==> src/rtl/apb_requester.sv <==
// Single-outstanding APB4 requester: request handshake -> SETUP -> ACCESS -> response handshake.
// Minimum latency is 3 cycles from request handshake to rsp_valid; req_ready is low until the response is taken.
module apb_requester #(
  parameter int unsigned TIMEOUT_CYCLES = 16
) (
  input  logic        PCLK,
  input  logic        PRESETn,
  input  logic        req_valid,
  output logic        req_ready,
  input  logic        req_write,
  input  logic        req_addr,
  input  logic [31:0] req_wdata,
  input  logic [3:0]  req_strb,
  output logic        rsp_valid,
  input  logic        rsp_ready,
  output logic [31:0] rsp_rdata,
  output logic        rsp_err,
  output logic        PADDR,
  output logic        PSEL,
  output logic        PENABLE,
  output logic        PWRITE,
  output logic [31:0] PWDATA,
  output logic [3:0]  PSTRB,
  input  logic        PREADY,
  input  logic [31:0] PRDATA,
  input  logic        PSLVERR
);

  typedef enum logic [1:0] {
    S_IDLE   = 2'd0,
    S_SETUP  = 2'd1,
    S_ACCESS = 2'd2,
    S_RESP   = 2'd3
  } state_t;

  localparam logic [15:0] L_TMO    = 16'(TIMEOUT_CYCLES);
  localparam logic        L_TMO_EN = (TIMEOUT_CYCLES != 0);

  state_t      r_state;
  state_t      w_next;
  logic        r_write;
  logic        r_addr;
  logic [31:0] r_wdata;
  logic [3:0]  r_strb;
  logic [31:0] r_rdata;
  logic        r_err;
  logic [15:0] r_wait_cnt;
  logic        w_handshake;
  logic        w_done;
  logic        w_timeout;

  // Gating with PRESETn keeps req_ready low for the whole reset and high on the first cycle after it.
  assign req_ready   = PRESETn && (r_state == S_IDLE);
  assign w_handshake = req_valid && req_ready;
  assign w_done      = (r_state == S_ACCESS) && PREADY;
  assign w_timeout   = L_TMO_EN && (r_state == S_ACCESS) && !PREADY && (r_wait_cnt == L_TMO);

  always_ff @(posedge PCLK or negedge PRESETn) begin
    if (!PRESETn) begin
      r_state <= S_IDLE;
    end else begin
      r_state <= w_next;
    end
  end

  always_comb begin
    w_next = r_state;
    case (r_state)
      S_IDLE:   if (w_handshake) w_next = S_SETUP;
      S_SETUP:  w_next = S_ACCESS;
      S_ACCESS: if (w_done || w_timeout) w_next = S_RESP;
      S_RESP:   if (rsp_ready) w_next = S_IDLE;
      default:  w_next = S_IDLE;
    endcase
  end

  always_ff @(posedge PCLK or negedge PRESETn) begin
    if (!PRESETn) begin
      r_write    <= 1'b0;
      r_addr     <= 1'b0;
      r_wdata    <= 32'h0;
      r_strb     <= 4'h0;
      r_rdata    <= 32'h0;
      r_err      <= 1'b0;
      r_wait_cnt <= 16'h0;
    end else begin
      if (w_handshake) begin
        r_write <= req_write;
        r_addr  <= req_addr;
        r_wdata <= req_wdata;
        r_strb  <= req_write ? req_strb : 4'h0;
      end
      if (r_state == S_SETUP) begin
        r_wait_cnt <= 16'h0;
      end else if ((r_state == S_ACCESS) && !PREADY && (r_wait_cnt != 16'hFFFF)) begin
        r_wait_cnt <= r_wait_cnt + 16'h1;
      end
      // A completing PREADY wins over a timeout landing in the same cycle.
      if (w_done) begin
        r_rdata <= r_write ? 32'h0 : PRDATA;
        r_err   <= PSLVERR;
      end else if (w_timeout) begin
        r_rdata <= 32'h0;
        r_err   <= 1'b1;
      end
    end
  end

  assign PSEL      = (r_state == S_SETUP) || (r_state == S_ACCESS);
  assign PENABLE   = (r_state == S_ACCESS);
  assign PADDR     = r_addr;
  assign PWRITE    = r_write;
  assign PWDATA    = r_wdata;
  assign PSTRB     = r_strb;
  assign rsp_valid = (r_state == S_RESP);
  assign rsp_rdata = r_rdata;
  assign rsp_err   = r_err;

endmodule
==> config.mk <==
export PLATFORM = asap7
export DESIGN_NAME = apb_requester
export DESIGN_NICKNAME = d
export VERILOG_FILES = /design/src/rtl/apb_requester.sv
export SDC_FILE = /design/constraint.sdc
export NUM_CORES = 1
export LEC_CHECK = 0
export ABC_AREA = 0
export BUFFER_PORTS_ARGS = -buffer_cell BUFx3_ASAP7_75t_R
export CAP_MARGIN = 20
export CORE_MARGIN = 1
export CORE_UTILIZATION = 47
export CORNER = TC
export CTS_CLUSTER_DIAMETER = 25
export DETAILED_ROUTE_END_ITERATION = 16
export GPL_TIMING_DRIVEN = 0
export HOLD_SLACK_MARGIN = 2.0
export PLACE_DENSITY = 0.78
export SLEW_MARGIN = 30
export SYNTH_ARGS = -nofsm -noshare
export SYNTH_HDL_FRONTEND = slang
export SYNTH_SLANG_ARGS = --single-unit
==> constraint.sdc <==
# times in ps, capacitances in fF
create_clock -name PCLK -period 320 [get_ports PCLK]
set_input_delay 48 -clock PCLK [delete_from_list [all_inputs] [get_ports PCLK]]
set_output_delay 48 -clock PCLK [all_outputs]
set_load 10 [all_outputs]
# Yosys cells after proc, flatten, opt, wreduce, memory -nomap -nowiden
# Cells that the tools add are included.
[totals]
reg_bits = 89
word_cells = 42
output_inout_bits = 75
[classes]
n_addsub = 1
n_reduce_logical = 13
eq_ne = 8
n_mux = 12
[op_table]
columns = ["cell", "count"]
rows = [
  ["2-to-1 mux 32 bit", 3],
  ["2-to-1 mux 16 bit", 2],
  ["adder 16 x 1 -> 16 bit (second input constant)", 1],
  ["equality test 16 x 5 -> 1 bit (second input constant)", 1],
  ["inequality test 16 bit (second input constant)", 1],
  ["one-hot mux 2 bit (4 select lines)", 1],
  ["logical AND 1 bit", 6],
  ["2-to-1 mux 2 bit", 3],
  ["equality test 2 bit (second input constant)", 2],
  ["2-to-1 mux 4 bit", 1],
  ["inequality test 2 x 1 -> 1 bit (second input constant)", 2],
  ["nonzero test 2 bit", 2],
  ["AND reduction 3 bit", 1],
  ["equality test 2 x 1 -> 1 bit (second input constant)", 1],
  ["logical NOT 2 bit", 1],
  ["logical OR 1 bit", 2],
  ["2-to-1 mux 1 bit", 2],
  ["inequality test 2 bit (second input constant)", 1],
  ["logical NOT 1 bit", 1],
]

# Depth between registers and ports, before layout
[depth]
ltp_word = 6
depth_mapped = 7

# Worst setup path after synthesis
# No wires, ideal clock.
[synth_path]
path_type = "reg2reg"
from = "register r_wait_cnt[3]"
to = "register r_wait_cnt[15]"
path_slack_ps = -11.1
arrival_ps = 305.7
n_path_buf = 1
setup_ps = 25.4
path_stages_with_launch = 7
synth_period_minus_slack_ps = 331.1
cell_sequence = "DFFASRHQNx1 > OR5x1 > OR5x1 > BUFx3 > OR3x1 > OR3x1 > AOI21x1"
[synth_between]
elab_chain_len = 3
[synth_lines]
columns = ["element", "line_no", "source"]
rows = [
  ["from (decl)", "47", "logic [15:0] r_wait_cnt;"],
  ["from (signal assigned)", "96", "r_wait_cnt <= r_wait_cnt + 16'h1;"],
  ["adder 16 x 1 -> 16 bit / inequality test 16 bit (equally long branches)", "96, 95", ""],
  ["2-to-1 mux 16 bit / logical AND 1 bit (equally long branches)", "95", "end else if ((r_state == S_ACCESS) && !PREADY && (r_wait_cnt != 16'hFFFF)) begin"],
  ["2-to-1 mux 16 bit / nonzero test 2 bit (equally long branches)", "-", ""],
]
# Several ways; a longest one is shown, not always the timed one. The select of a mux whose other input is x is not followed.
# A chain may end at the register's enable or synchronous reset.

# Final worst setup path
[layout_path]
from = "register r_wait_cnt[0]"
to = "register r_wait_cnt[15]"
# The elaborated chain is that of the path after synthesis.

==> tab_implementation.tex <==
\begin{tabular}{lr}
\hline
Metric & Value \\
\hline
\multicolumn{2}{l}{\textbf{Critical path}} \\
Signal arrival time at the worst endpoint & 358 ps \\
Logic depth of the worst path, buffers included & 6 \\
Worst R2R End & r\_wait\_cnt[15]\$\_DFFE\_PN0P\_ \\
Endpoint type of the worst setup path & register \\
Sort of element at the start of the critical path & register \\
Worst setup path startpoint & r\_wait\_cnt[0]\$\_DFFE\_PN0P\_ \\
Critical-path maximum fanout & 6 \\
Worst r2r src & r\_wait\_cnt[0]\$\_DFFE\_PN0P\_ \\
Slowest stage cell on the critical path & DFFASRHQNx1\_ASAP7\_75t\_R \\
WS Path Type & reg2reg \\
Number of cell instances on the worst register-to-register path & 6 \\
Worst-path cell chain & OR5x1, OR5x1, BUFx3, OR3x1, OR3x1, AOI21x1 \\
Critical path required time & 367 ps \\
Buffers \& Inverters on Critical Path & 1 \\
Critical Path Max Stage Delay & 74 ps \\
Gate family responsible for the most delay along the worst path & simple AND/OR/NAND/NOR gates \\
Critical Path End & r\_wait\_cnt[15]\$\_DFFE\_PN0P\_ \\
R2r setup slk & 9 ps \\
\multicolumn{2}{l}{\textbf{Route}} \\
Pre-antenna DRT Iters & 4 \\
Uppermost metal layer occupied by signal nets & M5 \\
Final wirelength & 1.37 mm \\
Total via count after detailed routing & 4,797 \\
Detail Route M3 WL & 634 um \\
M2 layer wirelength in the final routing & 492 um \\
Iteration-0 DRC count of the detailed router & 125 \\
Number of vias per cell & 6.26 \\
Wirelength per Cell & 1.78 um \\
Count of nets left with antenna violations after detail routing & 0 \\
Routed wl M4 & 139 um \\
Remaining routing DRC violations & 0 \\
\multicolumn{2}{l}{\textbf{Final layout}} \\
Number of cells in the finished layout apart from fillers & 766 \\
Antenna fix cells & 0 \\
Footprint of the flip-flops and latches & 33.7 um\^{}2 \\
Filler cells & 617 \\
Final core area utilization & 67.5\% \\
Fraction of final layout cells sized beyond drive strength 1 & 36.3\% \\
Multi-input logic area & 19.6 um\^{}2 \\
Final net count & 757 \\
Area delta synth->final & 41.8\% \\
\multicolumn{2}{l}{\textbf{Outcome}} \\
Run status & completed \\
\multicolumn{2}{l}{\textbf{Timing}} \\
Crit path setup slack, layout & 9.44 ps \\
Max frequency & 3220 MHz \\
Crit share post-route & 97.1\% \\
Unrepaired setup endpoints after global routing & no \\
Count of final hold-check violations & 0 \\
Final setup skew & 4.10 ps \\
Setup TNS Final & 0 ps \\
Final-report setup violation count & 0 \\
Clock period minus worst slack & 311 ps \\
Slew margin rel. & 56.8\% \\
Fin. max-slew vios & 0 \\
Least-Margin Pin Slew & 138 ps \\
\multicolumn{2}{l}{\textbf{Synthesis}} \\
Post-synthesis area per instance & 0.150 um\^{}2 \\
Sequential fraction of the synthesis area & 57.6\% \\
Most area-consuming cells after synthesis & DFFASRHQNx1\_ASAP7\_75t\_R 58\%, AO22x1\_ASAP7\_75t\_R 7.2\%, AND3x1\_ASAP7\_75t\_R 7.0\%, AO21x1\_ASAP7\_75t\_R 6.9\%, INVx1\_ASAP7\_75t\_R 6.0\% \\
Primary FF master, synth & DFFASRHQNx1\_ASAP7\_75t\_R \\
Cell count after synthesis & 390 \\
Total of flip-flops plus latches after synthesis & 89 \\
Async set-or-reset flop fraction in the synthesized netlist & 100\% \\
Distinct cell type count of the synthesized netlist & 24 \\
Top cell type's share of synthesized area & 57.6\% \\
Count of yosys warnings during synthesis & 1 \\
Cell area after synthesis & 58.6 um\^{}2 \\
Most common library cells after synthesis & 89 x DFFASRHQNx1\_ASAP7\_75t\_R, 81 x INVx1\_ASAP7\_75t\_R, 47 x AND3x1\_ASAP7\_75t\_R, 46 x AO21x1\_ASAP7\_75t\_R, 32 x AO22x1\_ASAP7\_75t\_R \\
Most area-hungry cell type in the Yosys netlist & DFFASRHQNx1\_ASAP7\_75t\_R \\
Most instantiated library cell after synthesis & DFFASRHQNx1\_ASAP7\_75t\_R \\
\multicolumn{2}{l}{\textbf{Place}} \\
Cell count after placement & 709 \\
Pre-CTS setup slack & -43.3 ps \\
Number of buffer cells added on primary ports & 149 \\
Post-DP HPWL & 976 um \\
Final GP Congestion & 0.557 \\
\multicolumn{2}{l}{\textbf{Floorplan}} \\
Top-level port count & 151 \\
Placeable Area & 123 um\^{}2 \\
Chip Height & 13.2 um \\
Die Wd & 13.2 um \\
Die footprint & 173 um\^{}2 \\
Starting Density & 47.6\% \\
Rows & 41 \\
\multicolumn{2}{l}{\textbf{CTS}} \\
CTS tree & done \\
Buffer depth of the longest clock path & 2 \\
\# clock sinks & 89 \\
Number of levels the H-tree was split into & 3 \\
Num CTS Buffers & 9 \\
Cell chosen for the clock root & BUFx4\_ASAP7\_75t\_R \\
Clock Latency Late Sink & 63 ps \\
Clk slew on worst S/H paths & 25 ps \\
\multicolumn{2}{l}{\textbf{GRT}} \\
Pin count of the biggest net entering global routing & 91 \\
All-layer global routing usage & 9.52\% \\
First-pass GRT wire length & 2.16 mm \\
Total global routing overflow & 0 \\
Vias in the first global route & 4,435 \\
\multicolumn{2}{l}{\textbf{Pwr}} \\
Static leakage & 59.1 nW \\
Power density over the cells & 22,400 nW/um\^{}2 \\
Worst supply voltage drop on vdd & 14.7 mV \\
Overall power & 0.00186 W \\
\multicolumn{2}{l}{\textbf{Hold path}} \\
Hold Path Class & in2reg \\
\multicolumn{2}{l}{\textbf{Flow run}} \\
Maxcap violations & 0 \\
\hline
\end{tabular}
## logic make-up after synthesis
| kind of cell | count (synthesis) | synth area share, % |
|---|---|---|
| compound gates | 96 | 17.6 |
| xor+xnor | 3 | 0.822 |
| buf+inv | 104 | 8.94 |
| flops | 89 | 57.6 |
| other cells | 1 | 0.0747 |
| simple gates | 97 | 15.0 |
## state kept, by name, summed over array words and instances, names as in the netlist
signal,cells
rsp_err,1
PWDATA,32
PSTRB,4
r_state,2
PWRITE,1
PADDR,1
r_wait_cnt,16
rsp_rdata,32
## worst min-delay path by stage
| stage | start | to | slack (ps) | depth (start not counted) |
|---|---|---|---|---|
| after floorplan | PRESETn | PADDR$_DFFE_PN0P_ | 27 | 0 |
| after global placement | rsp_err$_DFFE_PN0P_ | rsp_err$_DFFE_PN0P_ | 58 | 1 |
| after detailed placement | rsp_err$_DFFE_PN0P_ | rsp_err$_DFFE_PN0P_ | 59 | 1 |
| after CTS | rsp_ready | r_state[1]$_DFFE_PN0P_ | 6 | 3 |
| after global routing | rsp_ready | r_state[1]$_DFFE_PN0P_ | 3 | 3 |
| final | rsp_ready | r_state[1]$_DFFE_PN0P_ | 7 | 3 |
## final cells by class
cell class              count  area share [%]
clock inverters             2           0.228
clock buffers              12            1.49
tie cells                  89            4.69
well taps                  82            2.88
repair buffers            193            20.3
inverters                  81            4.27
plain buffers              22            1.97
flip-flops and latches     89            40.6
multi-input cells         196            23.5
## per-layer routing
layer	global-route usage, %	vias up
M6	0	0
M3	17.8	368
M1	-	1777
M2	22.0	2554
M4	2.66	98
M7	0	-
M5	4.85	0
## power breakdown
part | switching (W) | internal (W)
Combinational | 0.000787 | 0.000361
Clock | 0.000104 | 0.0000708
Sequential | 0.0000469 | 0.000492
## what timing repair did
item	in CTS	in global routing
resized for setup	2	4
endpoints found under the setup margin	11	2
pin swaps	1	0
hold endpoints to repair	32	32
setup buffers	5	1
hold buffers	32	4
## layout by cell type (no fill, tap or decap), types with 2 or more instances in the layout
cell and count:
BUFx3_ASAP7_75t_R 155, DFFASRHQNx1_ASAP7_75t_R 89, TIEHIx1_ASAP7_75t_R 89, INVx1_ASAP7_75t_R 81, BUFx2_ASAP7_75t_R 58, AND3x1_ASAP7_75t_R 47, AO21x1_ASAP7_75t_R 46, AO22x1_ASAP7_75t_R 32
NAND2x1_ASAP7_75t_R 13, OAI21x1_ASAP7_75t_R 10, BUFx4_ASAP7_75t_R 9, OR2x2_ASAP7_75t_R 7, OR3x1_ASAP7_75t_R 7, OR4x1_ASAP7_75t_R 6, AND2x2_ASAP7_75t_R 4, NOR2x1_ASAP7_75t_R 4
OR5x1_ASAP7_75t_R 4, AOI21x1_ASAP7_75t_R 4, OA21x2_ASAP7_75t_R 3, XOR2x2_ASAP7_75t_R 2, AND4x1_ASAP7_75t_R 2, AND5x1_ASAP7_75t_R 2, BUFx6f_ASAP7_75t_R 2
## metrics by stage
stage               hold WS [ps]  cell area [um^2]
detailed placement          59.0              77.9
floorplan                   26.8              62.4
global route                2.86              83.1
CTS                         5.65              82.0
finish                      6.84              83.1
global placement            57.7              77.8
## worst register-to-register path, stage delays in order, from the launching register on
cell	delay (ps)
DFFASRHQNx1_ASAP7_75t_R	74
OR5x1_ASAP7_75t_R	53
OR5x1_ASAP7_75t_R	47
BUFx3_ASAP7_75t_R	26
OR3x1_ASAP7_75t_R	43
OR3x1_ASAP7_75t_R	38
AOI21x1_ASAP7_75t_R	15
Note: power is estimated with default switching activity, not from simulation.
